==> src/rtl/mem_rw_bist_pkg.sv <==
// Shared types and data generation for the memory write/read BIST.
// MEM_RW_BIST_INV_PASS_EN adds the inverted-data second pass states.
package mem_rw_bist_pkg;

  localparam int ADDR_W_DEF = 8;
  localparam int DATA_W_DEF = 32;
  localparam int MAX_ADDR_W = 32;
  localparam int MAX_DATA_W = 256;

  typedef enum logic [2:0] {
    S_IDLE,
    S_WRITE,
    S_READ,
`ifdef MEM_RW_BIST_INV_PASS_EN
    S_WRITE_INV,
    S_READ_INV,
`endif
    S_DONE
  } state_t;

  // pattern XOR as many whole copies of the address as fit; leftover MSBs stay 0
  function automatic logic [MAX_DATA_W-1:0] exp_data(
    input logic [MAX_DATA_W-1:0] pat,
    input logic [MAX_ADDR_W-1:0] a,
    input int                    dw,
    input int                    aw
  );
    logic [MAX_DATA_W-1:0] rep;
    rep = '0;
    for (int i = 0; i < MAX_DATA_W; i++)
      if (i < (dw / aw) * aw) rep[8'(i)] = a[5'(i % aw)];
    return pat ^ rep;
  endfunction

endpackage

==> src/rtl/mem_rw_bist.sv <==
// March-style memory BIST: write exp(a) to every word, then read back and compare.
// MEM_RW_BIST_INV_PASS_EN enables a second pass with inverted data.
module mem_rw_bist
  import mem_rw_bist_pkg::*;
#(
  parameter int ADDR_W = ADDR_W_DEF,
  parameter int DATA_W = DATA_W_DEF
) (
  input  logic              i_clk,
  input  logic              i_reset_n,
  input  logic              i_start,
  input  logic [DATA_W-1:0] i_pattern,
  output logic              o_mem_valid,
  output logic [ADDR_W-1:0] o_mem_addr,
  output logic              o_mem_rw,
  output logic [DATA_W-1:0] o_mem_wdata,
  input  logic [DATA_W-1:0] i_mem_rdata,
  output logic              o_busy,
  output logic              o_done,
  output logic              o_pass,
  output logic [ADDR_W-1:0] o_fail_addr,
  output logic [DATA_W-1:0] o_fail_data
);

  localparam logic [ADDR_W-1:0] ADDR_MAX = '1;

  state_t            state;
  logic [ADDR_W-1:0] addr;
  logic [DATA_W-1:0] pattern;
  logic [DATA_W-1:0] exp_base;
  logic [DATA_W-1:0] exp_cur;
  logic              inv_phase;
  logic              wr_phase;
  logic              last;
  logic              mismatch;

  assign exp_base = DATA_W'(exp_data(MAX_DATA_W'(pattern), MAX_ADDR_W'(addr), DATA_W, ADDR_W));

`ifdef MEM_RW_BIST_INV_PASS_EN
  assign inv_phase = (state == S_WRITE_INV) || (state == S_READ_INV);
  assign wr_phase  = (state == S_WRITE) || (state == S_WRITE_INV);
`else
  assign inv_phase = 1'b0;
  assign wr_phase  = (state == S_WRITE);
`endif

  assign exp_cur     = inv_phase ? ~exp_base : exp_base;
  assign last        = (addr == ADDR_MAX);
  assign mismatch    = (i_mem_rdata != exp_cur);
  assign o_mem_addr  = addr;
  assign o_mem_wdata = wr_phase ? exp_cur : '0;

  always_ff @(posedge i_clk or negedge i_reset_n) begin
    if (!i_reset_n) begin
      state       <= S_IDLE;
      addr        <= '0;
      pattern     <= '0;
      o_mem_valid <= 1'b0;
      o_mem_rw    <= 1'b0;
      o_busy      <= 1'b0;
      o_done      <= 1'b0;
      o_pass      <= 1'b0;
      o_fail_addr <= '0;
      o_fail_data <= '0;
    end else begin
      o_done <= 1'b0;
      case (state)
        S_IDLE: begin
          if (i_start) begin
            state       <= S_WRITE;
            pattern     <= i_pattern;
            addr        <= '0;
            o_pass      <= 1'b0;
            o_fail_addr <= '0;
            o_fail_data <= '0;
            o_mem_valid <= 1'b1;
            o_mem_rw    <= 1'b1;
            o_busy      <= 1'b1;
          end
        end
        S_WRITE
`ifdef MEM_RW_BIST_INV_PASS_EN
        , S_WRITE_INV
`endif
        : begin
          addr <= addr + 1'b1;
          if (last) begin
            o_mem_rw <= 1'b0;
`ifdef MEM_RW_BIST_INV_PASS_EN
            state <= (state == S_WRITE) ? S_READ : S_READ_INV;
`else
            state <= S_READ;
`endif
          end
        end
        S_READ
`ifdef MEM_RW_BIST_INV_PASS_EN
        , S_READ_INV
`endif
        : begin
          if (mismatch) begin
            // first failure ends the test; addr returns to 0 for DONE
            state       <= S_DONE;
            addr        <= '0;
            o_fail_addr <= addr;
            o_fail_data <= i_mem_rdata;
            o_pass      <= 1'b0;
            o_mem_valid <= 1'b0;
            o_mem_rw    <= 1'b0;
            o_busy      <= 1'b0;
            o_done      <= 1'b1;
          end else begin
            addr <= addr + 1'b1;
            if (last) begin
`ifdef MEM_RW_BIST_INV_PASS_EN
              if (state == S_READ) begin
                state    <= S_WRITE_INV;
                o_mem_rw <= 1'b1;
              end else
`endif
              begin
                state       <= S_DONE;
                o_pass      <= 1'b1;
                o_mem_valid <= 1'b0;
                o_busy      <= 1'b0;
                o_done      <= 1'b1;
              end
            end
          end
        end
        S_DONE:  state <= S_IDLE;
        default: state <= S_IDLE;
      endcase
    end
  end

endmodule
==> config.mk <==
export PLATFORM = asap7
export DESIGN_NAME = mem_rw_bist
export DESIGN_NICKNAME = d
export VERILOG_FILES = /design/src/rtl/mem_rw_bist_pkg.sv /design/src/rtl/mem_rw_bist.sv
export SDC_FILE = /design/constraint.sdc
export NUM_CORES = 1
export LEC_CHECK = 0
export ABC_AREA = 1
export BUFFER_PORTS_ARGS = -buffer_cell BUFx2_ASAP7_75t_R
export CORE_MARGIN = 1.5
export CORE_UTILIZATION = 50
export CORNER = TC
export CTS_CLUSTER_DIAMETER = 20
export CTS_CLUSTER_SIZE = 24
export DETAILED_ROUTE_END_ITERATION = 10
export PLACE_DENSITY = 0.9
export SYNTH_ARGS = -nofsm -noshare
export SYNTH_HDL_FRONTEND = slang
export SYNTH_SLANG_ARGS = --single-unit
==> constraint.sdc <==
# times in ps, capacitances in fF
create_clock -name i_clk -period 330 [get_ports i_clk]
set_clock_uncertainty 20 [all_clocks]
set_input_delay 49.5 -clock i_clk [delete_from_list [all_inputs] [get_ports i_clk]]
set_output_delay 49.5 -clock i_clk [all_outputs]
set_load 1 [all_outputs]
==> summary.md, run 1 <==
| Metric | Value |
|---|---|
| Run status | finished with violations |
| Failing checks | hold timing, setup timing |
| Yosys Warn Count | 1 |
| Per-instance average area after synthesis | between 0.15 and 0.2 um^2 |
| Antenna-violating nets left | 0 |
| Largest area contributor in the netlist | DFFASRHQNx1_ASAP7_75t_R |
| Placed cells | a little over 900 |
| Maximum buffer depth of the clock tree | 2 |
| Std cell rows | 47 |
| Number of slew-limit violations in the final report | 0 |
| Worst hold slack | -0.0891 ps |
| Fraction of synthesized cell area taken by the top area cell type | roughly 40% |
| Initial Utilization | between 50% and 60% |
| Number of fill cells | between 600 and 700 |
| Worst Hold Class | in -> async |
| Arrival time of data at the critical path endpoint | approximately 420 ps |
| Io pins | around 150 |
| Setup repair after global routing missed its margin | true |
| Number of CTS-inserted buffers | 9 |
| Diodes inserted | 0 |
| Overall track demand over capacity in global routing | a little over a tenth |
| Number of max-cap violations | 0 |
| Clock latency of the later-clocked register in the worst-skew pair | between 60 and 70 ps |
| Maximum resistive drop on vdd | about 2.5 mV |
| M4 routed wirelength | about 310 um |
| Clock sink count | 86 |
| Type of the worst setup path | reg -> reg |
| Net total in the final layout | a little over 1000 |
| Gate count of the mapped netlist | about 550 |
| Routed M3 length | 1190 um |
| Detailed-route DRC error count | 0 |
| PnR Total Power | about 0.53 mW |
| Startpoint Class | flip-flop |
| Largest cells by area after synthesis | DFFASRHQNx1_ASAP7_75t_R 40%, NAND3x1_ASAP7_75t_R 8.0%, XOR2x2_ASAP7_75t_R 8.0%, NOR2x1_ASAP7_75t_R 7.4%, OAI21x1_ASAP7_75t_R 6.5% |
| DP HPWL | 1580 um |
| Main flop type after synthesis | DFFASRHQNx1_ASAP7_75t_R |
| Power Density | between 4000 and 5000 nW/um^2 |
| Global-route congestion overflow total | 0 |
| Register bit count reported by yosys | 86 |
| Total of endpoints with negative setup slack in the final report | 56 |
| Port buffer count | 151 |
| Internal power | 0.378 mW |
| Setup_tns | -2197 ps |
| Count of cell types in the netlist | 22 |
| Post-synthesis instance area | just over 80 um^2 |
| TritonCTS clock tree | done |
| Relative slew slack | 60.2% |
| Layout Cells excl Fill | roughly 1100 |
| Die area | 251 um^2 |
| Core Region | between 150 and 200 um^2 |
| Routed via count | roughly 6600 |
| Width of the chip | ~16 um |
| First-pass iteration count of the detailed router | 3 |
| Most frequent cell after synthesis | DFFASRHQNx1_ASAP7_75t_R |
| Switching Fraction | around 28% |
| Vias in the first global route | 6250 |
| Combinational power share | between 10% and 20% |
| Layout Utilization | between 70 and 80% |
| Maximum operating frequency | between 2 and 3 GHz |
| Sequential cell fraction of total power | between 40% and 50% |
| Clock transition time at the flip-flop clock pins of the worst setup and hold paths | 27 ps |
| Footprint of the multi-input gates | approximately 48 um^2 |
| Maximum fanout count along the critical path | 9 |
| Relative area change from synthesis to final layout | 47.0% |
| Switching component of the power | around 0.15 mW |
| Lkg Pwr | 127 nW |
| DRC marker count from the first detailed-route iteration | 136 |
| Share of synthesized registers carrying an async set or reset | 100% |
| Commonest cells in the netlist | 86 x DFFASRHQNx1_ASAP7_75t_R, 70 x NOR2x1_ASAP7_75t_R, 59 x INVx1_ASAP7_75t_R |
| Setup WS post-layout | -50.2 ps |
| Post-synthesis sequential area ratio | between 30% and 40% |
| Total wire length after detailed routing | 2320 um |
| Time the final worst path needs with I/O delays and setup | between 300 and 400 ps |
| Final Hold Violating Endpoints | 1 |
| H-tree levels | 3 |
| WL/cell | 2.20 um |
| M2 Routed Length | approximately 690 um |
| Die Span Y | between 15 and 20 um |
| Area occupied by registers | 32.6 um^2 |
| Final Cycle Share | 115% |
| Worst EP required | about 370 ps |
| Ratio of routed vias to standard cells | approximately 6.3 |
| Nature of the critical path endpoint | flip-flop |
| Cell chosen for the clock root | BUFx4_ASAP7_75t_R |
| Wire length of the first global-routing pass | 3400 um |
| Slew @ Worst Pin | approximately 130 ps |
| Clock Power Share | between 30 and 40% |
| Ratio of cells with drive above 1 in the final layout | around 52% |
| RePlAce Congestion | between 0.5 and 0.6 |
| Pin count of the biggest net entering global routing | 65 |
-- repair_timing --
action	in CTS	in global routing
hold endpoints to repair	90	1
hold buffers	97	1
cloned	5	3
resized for setup	28	29
pin swaps	1	7
endpoints found under the setup margin	84	85
setup buffers	11	15
-- area by class of cell --
| class | count | share of cell area, % |
|---|---|---|
| multi-input combinational | 368 | 39.5 |
| sequential | 86 | 27.0 |
| timing repair buffer | 347 | 24.6 |
| tie | 86 | 3.11 |
| tap | 94 | 2.27 |
| inverter | 59 | 2.15 |
| clock buffer | 14 | 1.25 |
| clock inverter | 2 | 0.145 |
-- worst max-delay path: stages (launching register included) --
cell	delay, ps
DFFASRHQNx1_ASAP7_75t_R	68
BUFx6f_ASAP7_75t_R	26
XOR2x2_ASAP7_75t_R	37
XNOR2x2_ASAP7_75t_R	39
AND2x2_ASAP7_75t_R	23
NAND2x1_ASAP7_75t_R	11
NOR2x1_ASAP7_75t_R	14
NAND2x1_ASAP7_75t_R	13
NOR2x1_ASAP7_75t_R	19
AOI21x1_ASAP7_75t_R	33
BUFx6f_ASAP7_75t_R	30
BUFx12f_ASAP7_75t_R	20
OAI21x1_ASAP7_75t_R	11
-- power groups by stage --
stage,clock (mW),sequential [mW],combinational (mW)
after detailed placement,0,0.263,0.0587
after floorplan,0,0.263,0.0288
after CTS,0.189,0.254,0.0785
after global placement,0,0.263,0.0584
final,0.191,0.254,0.0822
after global routing,0.200,0.254,0.0856
-- flip-flops by register name (all words and copies together) (netlist names) --
| name | cells |
|---|---|
| o_busy | 1 |
| o_done | 1 |
| o_fail_addr | 8 |
| o_fail_data | 32 |
| o_mem_addr | 8 |
| o_mem_rw | 1 |
| o_pass | 1 |
| pattern | 32 |
| state | 2 |
-- final timing paths --
| check | from | to | slack, ps | cells past startpoint |
|---|---|---|---|---|
| min in group i_clk | i_mem_rdata[12] | o_fail_data[12] | 6 | 4 |
| max reg2reg | o_mem_addr[4] | o_fail_data[20] | -50 | 12 |
| min reg2reg | o_fail_addr[2] | o_fail_addr[2] | 35 | 1 |
| max in group asynchronous | i_reset_n | pattern[2] | 247 | 3 |
| min | i_reset_n | pattern[9] | -0.09 | 3 |
| max | o_mem_addr[4] | o_fail_data[20] | -50 | 12 |
-- routing by layer --
metal,up-vias,global-route usage (%)
M7,-,0
M1,2359,-
M3,567,23.2
M2,3553,23.3
M4,120,3.36
M6,0,0
M5,2,3.50
-- per-stage QoR --
stage / setup WS (ps) / area [um^2]
2_1_floorplan: -12.8 / 88.1
3_3_place_gp: -37.9 / 105
3_5_place_dp: -42.3 / 105
4_1_cts: -37.8 / 117
5_1_grt: -57.5 / 121
6_report: -50.2 / 121
-- cells in the final DEF, fill, tap and decap left out, drive strengths merged, types with 35 or more instances in the layout --
master	synthesis	layout
XOR2	61	61
AND2	39	39
NOR2	70	70
DFFASRHQN	86	86
TIEHI	1	86
AO21	35	35
BUF	31	361
NAND2	36	36
NAND3	41	41
OAI21	46	46
INV	59	61
-- logic make-up after synthesis --
logic type      after synthesis  share of synthesized area, %
compound gates               86                          10.9
xor+xnor                     92                          18.4
buf+inv                      90                          7.12
flops                        86                          39.6
other cells                   1                        0.0532
simple gates                190                          23.8
No activity file was read; power rests on OpenSTA's default activity.
==> inputs of run 2 (changes only) <==
--- a/config.mk
+++ b/config.mk
@@ -7,13 +7,16 @@
 export LEC_CHECK = 0
 export ABC_AREA = 1
 export BUFFER_PORTS_ARGS = -buffer_cell BUFx2_ASAP7_75t_R
+export CAP_MARGIN = 20
 export CORE_MARGIN = 1.5
-export CORE_UTILIZATION = 50
+export CORE_UTILIZATION = 51
 export CORNER = TC
+export CTS_BUF_LIST = BUFx4_ASAP7_75t_R
 export CTS_CLUSTER_DIAMETER = 20
 export CTS_CLUSTER_SIZE = 24
 export DETAILED_ROUTE_END_ITERATION = 10
-export PLACE_DENSITY = 0.9
+export PLACE_DENSITY = 0.91
+export SETUP_SLACK_MARGIN = 5.0
 export SYNTH_ARGS = -nofsm -noshare
 export SYNTH_HDL_FRONTEND = slang
 export SYNTH_SLANG_ARGS = --single-unit
==> summary.md, run 2 (synthesized netlist as in run 1, its figures left out) <==
| Metric | Value |
|---|---|
| Maximum resistive drop on vdd | 2.90 mV (+17%) |
| Worst EP required | 369 ps (about the same) |
| Slew @ Worst Pin | 154 ps (+27.2 ps) |
| Arrival time of data at the critical path endpoint | 422 ps (+3 ps) |
| Worst Hold Class | in -> async |
| Antenna-violating nets left | 0 (unchanged) |
| Vias in the first global route | 6290 (+0.64%) |
| Std cell rows | 46 (-2.1%) |
| Commonest cells after routing, fill and taps aside | 234 x BUFx2_ASAP7_75t_R, 86 x DFFASRHQNx1_ASAP7_75t_R, 86 x TIEHIx1_ASAP7_75t_R |
| Final Hold Violating Endpoints | 0 (-1) |
| Maximum buffer depth of the clock tree | 2 (unchanged) |
| Pin count of the biggest net entering global routing | 67 (+3.1%) |
| Cell with the biggest individual delay on the critical path | DFFASRHQNx1_ASAP7_75t_R |
| Relative slew slack | 51.7% (-8.5 points) |
| Biggest registers after layout | o_fail_data: 32 flops, pattern: 32 flops |
| Diodes inserted | 0 (unchanged) |
| Die area | 247 um^2 (-1.6%) |
| Area occupied by registers | 32.6 um^2 (unchanged) |
| Nature of the critical path endpoint | flip-flop |
| DP HPWL | 1610 um (+1.7%) |
| Number of max-cap violations | 0 (unchanged) |
| Setup_tns | -2243 ps (-46.1 ps) |
| Worst path top cell family by delay | buffers and inverters |
| Slowest cell delay on critical path | 69 ps (about the same) |
| Final Cycle Share | 116% (+0.95 points) |
| Failing checks | setup timing |
| Setup WS post-layout | -53.3 ps (-3.15 ps) |
| Port buffer count | 151 (unchanged) |
| Clock sink count | 86 (unchanged) |
| Dpl ws | -44.2 ps (-1.92 ps) |
| Die Span Y | 15.7 um (-0.80%) |
| Relative area change from synthesis to final layout | 45.6% |
| Layout Utilization | 76.0% (+1.6 points) |
| Time the final worst path needs with I/O delays and setup | 383 ps (+3.15 ps) |
| Buffer and inverter count on the worst path | 3 (unchanged) |
| Type of the worst setup path | reg -> reg |
| Setup repair after global routing missed its margin | true |
| Ratio of cells with drive above 1 in the final layout | 50.2% (-1.9 points) |
| Number of CTS-inserted buffers | 9 (unchanged) |
| Routed via count | 6741 (+2.1%) |
| Footprint of the multi-input gates | 46.7 um^2 (-2.2%) |
| Global-route congestion overflow total | 0 (unchanged) |
| Run status | finished with violations |
| Number of slew-limit violations in the final report | 0 (unchanged) |
| TritonCTS clock tree | done |
| Cell chosen for the clock root | BUFx4_ASAP7_75t_R |
| Post-Layout Inst Area | 120 um^2 (-0.92%) |
| Clock latency of the later-clocked register in the worst-skew pair | 68 ps (+2 ps) |
| Net total in the final layout | 1016 (-0.78%) |
| Startpoint Class | flip-flop |
| Detailed-route DRC error count | 0 (unchanged) |
| First-pass iteration count of the detailed router | 4 (+1) |
| Width of the chip | 15.7 um (-0.80%) |
| Total of endpoints with negative setup slack in the final report | 66 (+18%) |
| H-tree levels | 3 (unchanged) |
| DRC marker count from the first detailed-route iteration | 124 (-8.8%) |
| Ratio of routed vias to standard cells | 6.45 (+3.2%) |
| PnR Total Power | 0.507 mW (-3.9%) |
| Total wire length after detailed routing | 2510 um (+8.1%) |
| Placed inst area | 106 um^2 (+0.53%) |
| Wire length of the first global-routing pass | 3410 um (+0.32%) |
| Maximum fanout count along the critical path | 8 (-1) |
| Worst reg-to-reg setup slack | -53 ps (-3 ps) |
| Power Density | 4230 nW/um^2 (-3.0%) |
| Initial Utilization | 52.2% (+1.5 points) |
| WL/cell | 2.40 um (+9.2%) |
| Core Region | 158 um^2 (-3.0%) |
| Worst-path cell chain | BUFx3 -> XOR2x2 -> XNOR2x2 -> AND2x2 -> NAND2x1 -> NOR2x1 -> NAND2x1 -> NOR2x1 -> AOI21x1 -> BUFx6f -> BUFx3 -> OAI21x1 |
| Most common library cell in the layout ignoring fill and taps | BUFx2_ASAP7_75t_R |
| Overall track demand over capacity in global routing | 11.1% (+0.18 points) |
| Maximum operating frequency | 2.61 GHz (-0.82%) |
| Clock transition time at the flip-flop clock pins of the worst setup and hold paths | 30 ps (+3 ps) |
| Io pins | 152 (unchanged) |
| RePlAce Congestion | 0.573 (+1.4%) |
| Number of fill cells | 630 (-1.4%) |
| Lkg Pwr | 129 nW (+1.5%) |
[run 2: cell types whose count changed in the layout (fill, tap and decap cells not counted), sizes merged]
| cell | previous run | this run |
|---|---|---|
| BUF | 361 | 348 |
| INV | 61 | 65 |
[run 2: repair_timing]
action | in CTS | in global routing
endpoints found under the hold margin | 108 | 0
setup endpoints to repair | 85 | 85
gates cloned | 1 | 8
setup buffers | 11 | 3
pin swaps | 6 | 12
hold buffers | 99 | 0
resized for setup | 10 | 72
[run 2: where the power goes]
| part | leakage (nW) | internal [mW] | switching [mW] |
|---|---|---|---|
| Clock | 1.59 | 0.0570 | 0.114 |
| Sequential | 17.4 | 0.254 | 0 |
| Combinational | 110 | 0.0401 | 0.0417 |
[run 2: worst paths after layout]
check                               start         endpoint  cells past startpoint
setup reg to reg            o_mem_addr[4]  o_fail_data[23]                     12
setup / recovery            o_mem_addr[4]  o_fail_data[23]                     12
hold reg to reg            o_fail_data[5]   o_fail_data[5]                      1
min in group i_clk         i_mem_rdata[1]   o_fail_data[1]                      4
hold / removal                  i_reset_n      pattern[26]                      3
max in group asynchronous       i_reset_n   o_fail_addr[1]                      4
[run 2: layout make-up]
type | instances | area share (%)
tie cells | 86 | 3.14
clock inverters | 6 | 0.389
inverters | 59 | 2.17
clock buffers | 9 | 0.767
flip-flops and latches | 86 | 27.2
repair buffers | 339 | 25.1
multi-input cells | 368 | 39.0
well taps | 92 | 2.24
[run 2: worst min-delay path: stages]
cell,delay [ps]
BUFx2_ASAP7_75t_R,13
BUFx2_ASAP7_75t_R,16
BUFx3_ASAP7_75t_R,42
[run 2: routing by layer]
metal	vias to the layer above	track usage (%)	wire [um]
M7	-	0	0
M6	0	0	0
M5	0	3.75	135
M4	132	3.82	359
M3	659	23.3	1260
M2	3597	23.4	747
M1	2353	-	-
[run 2: metrics by stage]
stage	hold slack (ps)	instances
floorplan	8.34	630
global placement	36.2	911
detailed placement	36.5	911
CTS	3.92	1035
global route	2.42	1045
finish	2.17	1045
==> inputs of run 3 (changes only) <==
--- a/config.mk
+++ b/config.mk
@@ -16,7 +16,9 @@
 export CTS_CLUSTER_SIZE = 24
 export DETAILED_ROUTE_END_ITERATION = 10
 export PLACE_DENSITY = 0.91
+export REMOVE_ABC_BUFFERS = 1
 export SETUP_SLACK_MARGIN = 5.0
+export SKIP_LAST_GASP = 1
 export SYNTH_ARGS = -nofsm -noshare
 export SYNTH_HDL_FRONTEND = slang
 export SYNTH_SLANG_ARGS = --single-unit
==> constraint.sdc (replaced) <==
# times in ps, capacitances in fF
create_clock -name i_clk -period 330 [get_ports i_clk]
set_clock_uncertainty 20 [all_clocks]
set_input_delay 66 -clock i_clk [delete_from_list [all_inputs] [get_ports i_clk]]
set_output_delay 66 -clock i_clk [all_outputs]
set_load 1 [all_outputs]
==> summary.md, run 3 (synthesized netlist as in run 1, its figures left out) <==
| Metric | Value |
|---|---|
| Wire length of the first global-routing pass | 3180 um (-6.6%) |
| Port buffer count | 151 (unchanged) |
| Maximum resistive drop on vdd | 1.93 mV (-34%) |
| Layout Cells excl Fill | 995 (-4.8%) |
| Std cell rows | 46 (unchanged) |
| PnR Total Power | 0.487 mW (-3.9%) |
| Ratio of routed vias to standard cells | 6.32 (-2.0%) |
| Diodes inserted | 0 (unchanged) |
| Arrival time of data at the critical path endpoint | 402 ps (-20 ps) |
| DP HPWL | 1540 um (-3.9%) |
| Number of slew-limit violations in the final report | 0 (unchanged) |
| Clock latency of the later-clocked register in the worst-skew pair | 66 ps (-2 ps) |
| Final Cycle Share | 113% (-3.0 points) |
| Post-Layout Inst Area | 116 um^2 (-3.4%) |
| Clock transition time at the flip-flop clock pins of the worst setup and hold paths | 24 ps (-5 ps) |
| Die area | 247 um^2 (unchanged) |
| Type of the worst setup path | reg -> reg |
| Time the final worst path needs with I/O delays and setup | 373 ps (-9.96 ps) |
| Worst reg-to-reg setup slack | -43 ps (+10 ps) |
| Lkg Pwr | 130 nW (+0.88%) |
| Die Span Y | 15.7 um (unchanged) |
| WL/cell | 2.25 um (-6.1%) |
| M4 routed wirelength | 285 um (-21%) |
| Placed inst area | 103 um^2 (-2.3%) |
| DRC marker count from the first detailed-route iteration | 97 (-22%) |
| Dpl ws | -40.0 ps (+4.26 ps) |
| Relative area change from synthesis to final layout | 40.7% |
| Cell chosen for the clock root | BUFx4_ASAP7_75t_R |
| Maximum buffer depth of the clock tree | 2 (unchanged) |
| Startpoint Class | flip-flop |
| Setup repair after global routing missed its margin | true |
| Net total in the final layout | 967 (-4.8%) |
| Placed cells | 909 (-0.22%) |
| Global-route congestion overflow total | 0 (unchanged) |
| Final Hold Violating Endpoints | 0 (unchanged) |
| Relative slew slack | 60.1% (+8.3 points) |
| TritonCTS clock tree | done |
| Worst Hold Class | in -> async |
| Layout Utilization | 73.5% (-2.6 points) |
| Worst hold slack | 0.137 ps (-2.03 ps) |
| Initial Utilization | 52.2% (unchanged) |
| Core Region | 158 um^2 (unchanged) |
| Setup_tns | -2020 ps (+224 ps) |
| M2 Routed Length | 681 um (-8.8%) |
| Routed via count | 6289 (-6.7%) |
| Setup WS post-layout | -43.4 ps (+9.96 ps) |
| RePlAce Congestion | 0.583 (+1.7%) |
| Total wire length after detailed routing | 2240 um (-11%) |
| Io pins | 152 (unchanged) |
| Maximum operating frequency | 2.68 GHz (+2.7%) |
| Antenna-violating nets left | 0 (unchanged) |
| Clock sink count | 86 (unchanged) |
| Routed M3 length | 1140 um (-9.9%) |
| Number of cells traversed by the worst register-to-register path | 11 (-1) |
| Maximum fanout count along the critical path | 17 (+9) |
| Nature of the critical path endpoint | flip-flop |
| Failing checks | setup timing |
| Total of endpoints with negative setup slack in the final report | 85 (+29%) |
| Number of CTS-inserted buffers | 9 (unchanged) |
| Pin count of the biggest net entering global routing | 40 (-40%) |
| Worst EP required | 359 ps (-10 ps) |
| Number of max-cap violations | 0 (unchanged) |
| Overall track demand over capacity in global routing | 10.4% (-0.74 points) |
| Most common library cell in the layout ignoring fill and taps | BUFx2_ASAP7_75t_R |
| Slew @ Worst Pin | 128 ps (-26.6 ps) |
| First-pass iteration count of the detailed router | 4 (unchanged) |
| Power Density | 4210 nW/um^2 (-0.56%) |
| Endpoint of the worst-slack reg-to-reg timing path | state[0] |
| Ratio of cells with drive above 1 in the final layout | 45.8% (-4.3 points) |
| H-tree levels | 3 (unchanged) |
| Width of the chip | 15.7 um (unchanged) |
| Reg2reg start | o_mem_addr[0] |
| Vias in the first global route | 5985 (-4.8%) |
| Detailed-route DRC error count | 0 (unchanged) |
| Biggest registers after layout | o_fail_data: 32 flops, pattern: 32 flops |
| Commonest cells after routing, fill and taps aside | 157 x BUFx2_ASAP7_75t_R, 86 x DFFASRHQNx1_ASAP7_75t_R, 86 x TIEHIx1_ASAP7_75t_R |
| Run status | finished with violations |
[run 3: cell types whose count changed in the layout (fill, tap and decap cells not counted), sizes merged]
cell  previous run  this run
INV             65        62
BUF            348       301
[run 3: per-layer routing]
layer	GRT usage [%]	part of all wire [%]
M2	20.9	30
M3	22.1	51
M4	3.05	13
M5	4.55	6.1
M6	0	0
M7	0	0
[run 3: critical path: stages (launching register included)]
cell                     delay, ps
DFFASRHQNx1_ASAP7_75t_R         70
BUFx3_ASAP7_75t_R               27
XOR2x2_ASAP7_75t_R              37
XNOR2x2_ASAP7_75t_R             40
NAND2x1_ASAP7_75t_R             15
NOR2x1_ASAP7_75t_R              14
NAND2x1_ASAP7_75t_R             16
NOR2x1_ASAP7_75t_R              18
NAND2x2_ASAP7_75t_R             22
BUFx12f_ASAP7_75t_R             26
AOI21x1_ASAP7_75t_R             20
NAND3x1_ASAP7_75t_R             20
[run 3: worst max-delay path by stage]
stage | from | endpoint
2_1_floorplan | o_mem_addr[0] | state[0]
3_3_place_gp | o_mem_addr[4] | state[0]
3_5_place_dp | o_mem_addr[2] | state[0]
4_1_cts | o_mem_addr[3] | o_fail_data[12]
5_1_grt | o_mem_addr[0] | state[0]
6_report | o_mem_addr[0] | state[0]
[run 3: report_power, final]
part / total, mW / switching, mW / internal (mW)
Clock: 0.165 / 0.102 / 0.0627
Sequential: 0.254 / 0 / 0.254
Combinational: 0.0681 / 0.0367 / 0.0313
Total: 0.487 / 0.139 / 0.348
[run 3: final cells by class]
type                       count  area [um^2]
multi-input combinational    368         45.3
fill                         671         41.8
sequential                    86         32.6
timing repair buffer         290         27.5
tie                           86         3.76
tap                           92         2.68
inverter                      59         2.65
clock buffer                  11         1.12
clock inverter                 3        0.190
[run 3: what timing repair did]
item                                   CTS  global route
resized for setup                       72            56
setup endpoints to repair               87            88
pin swaps                                8            17
endpoints found under the hold margin   60             0
hold buffers                            33             0
cloned                                   6             4
setup buffers                           13            16
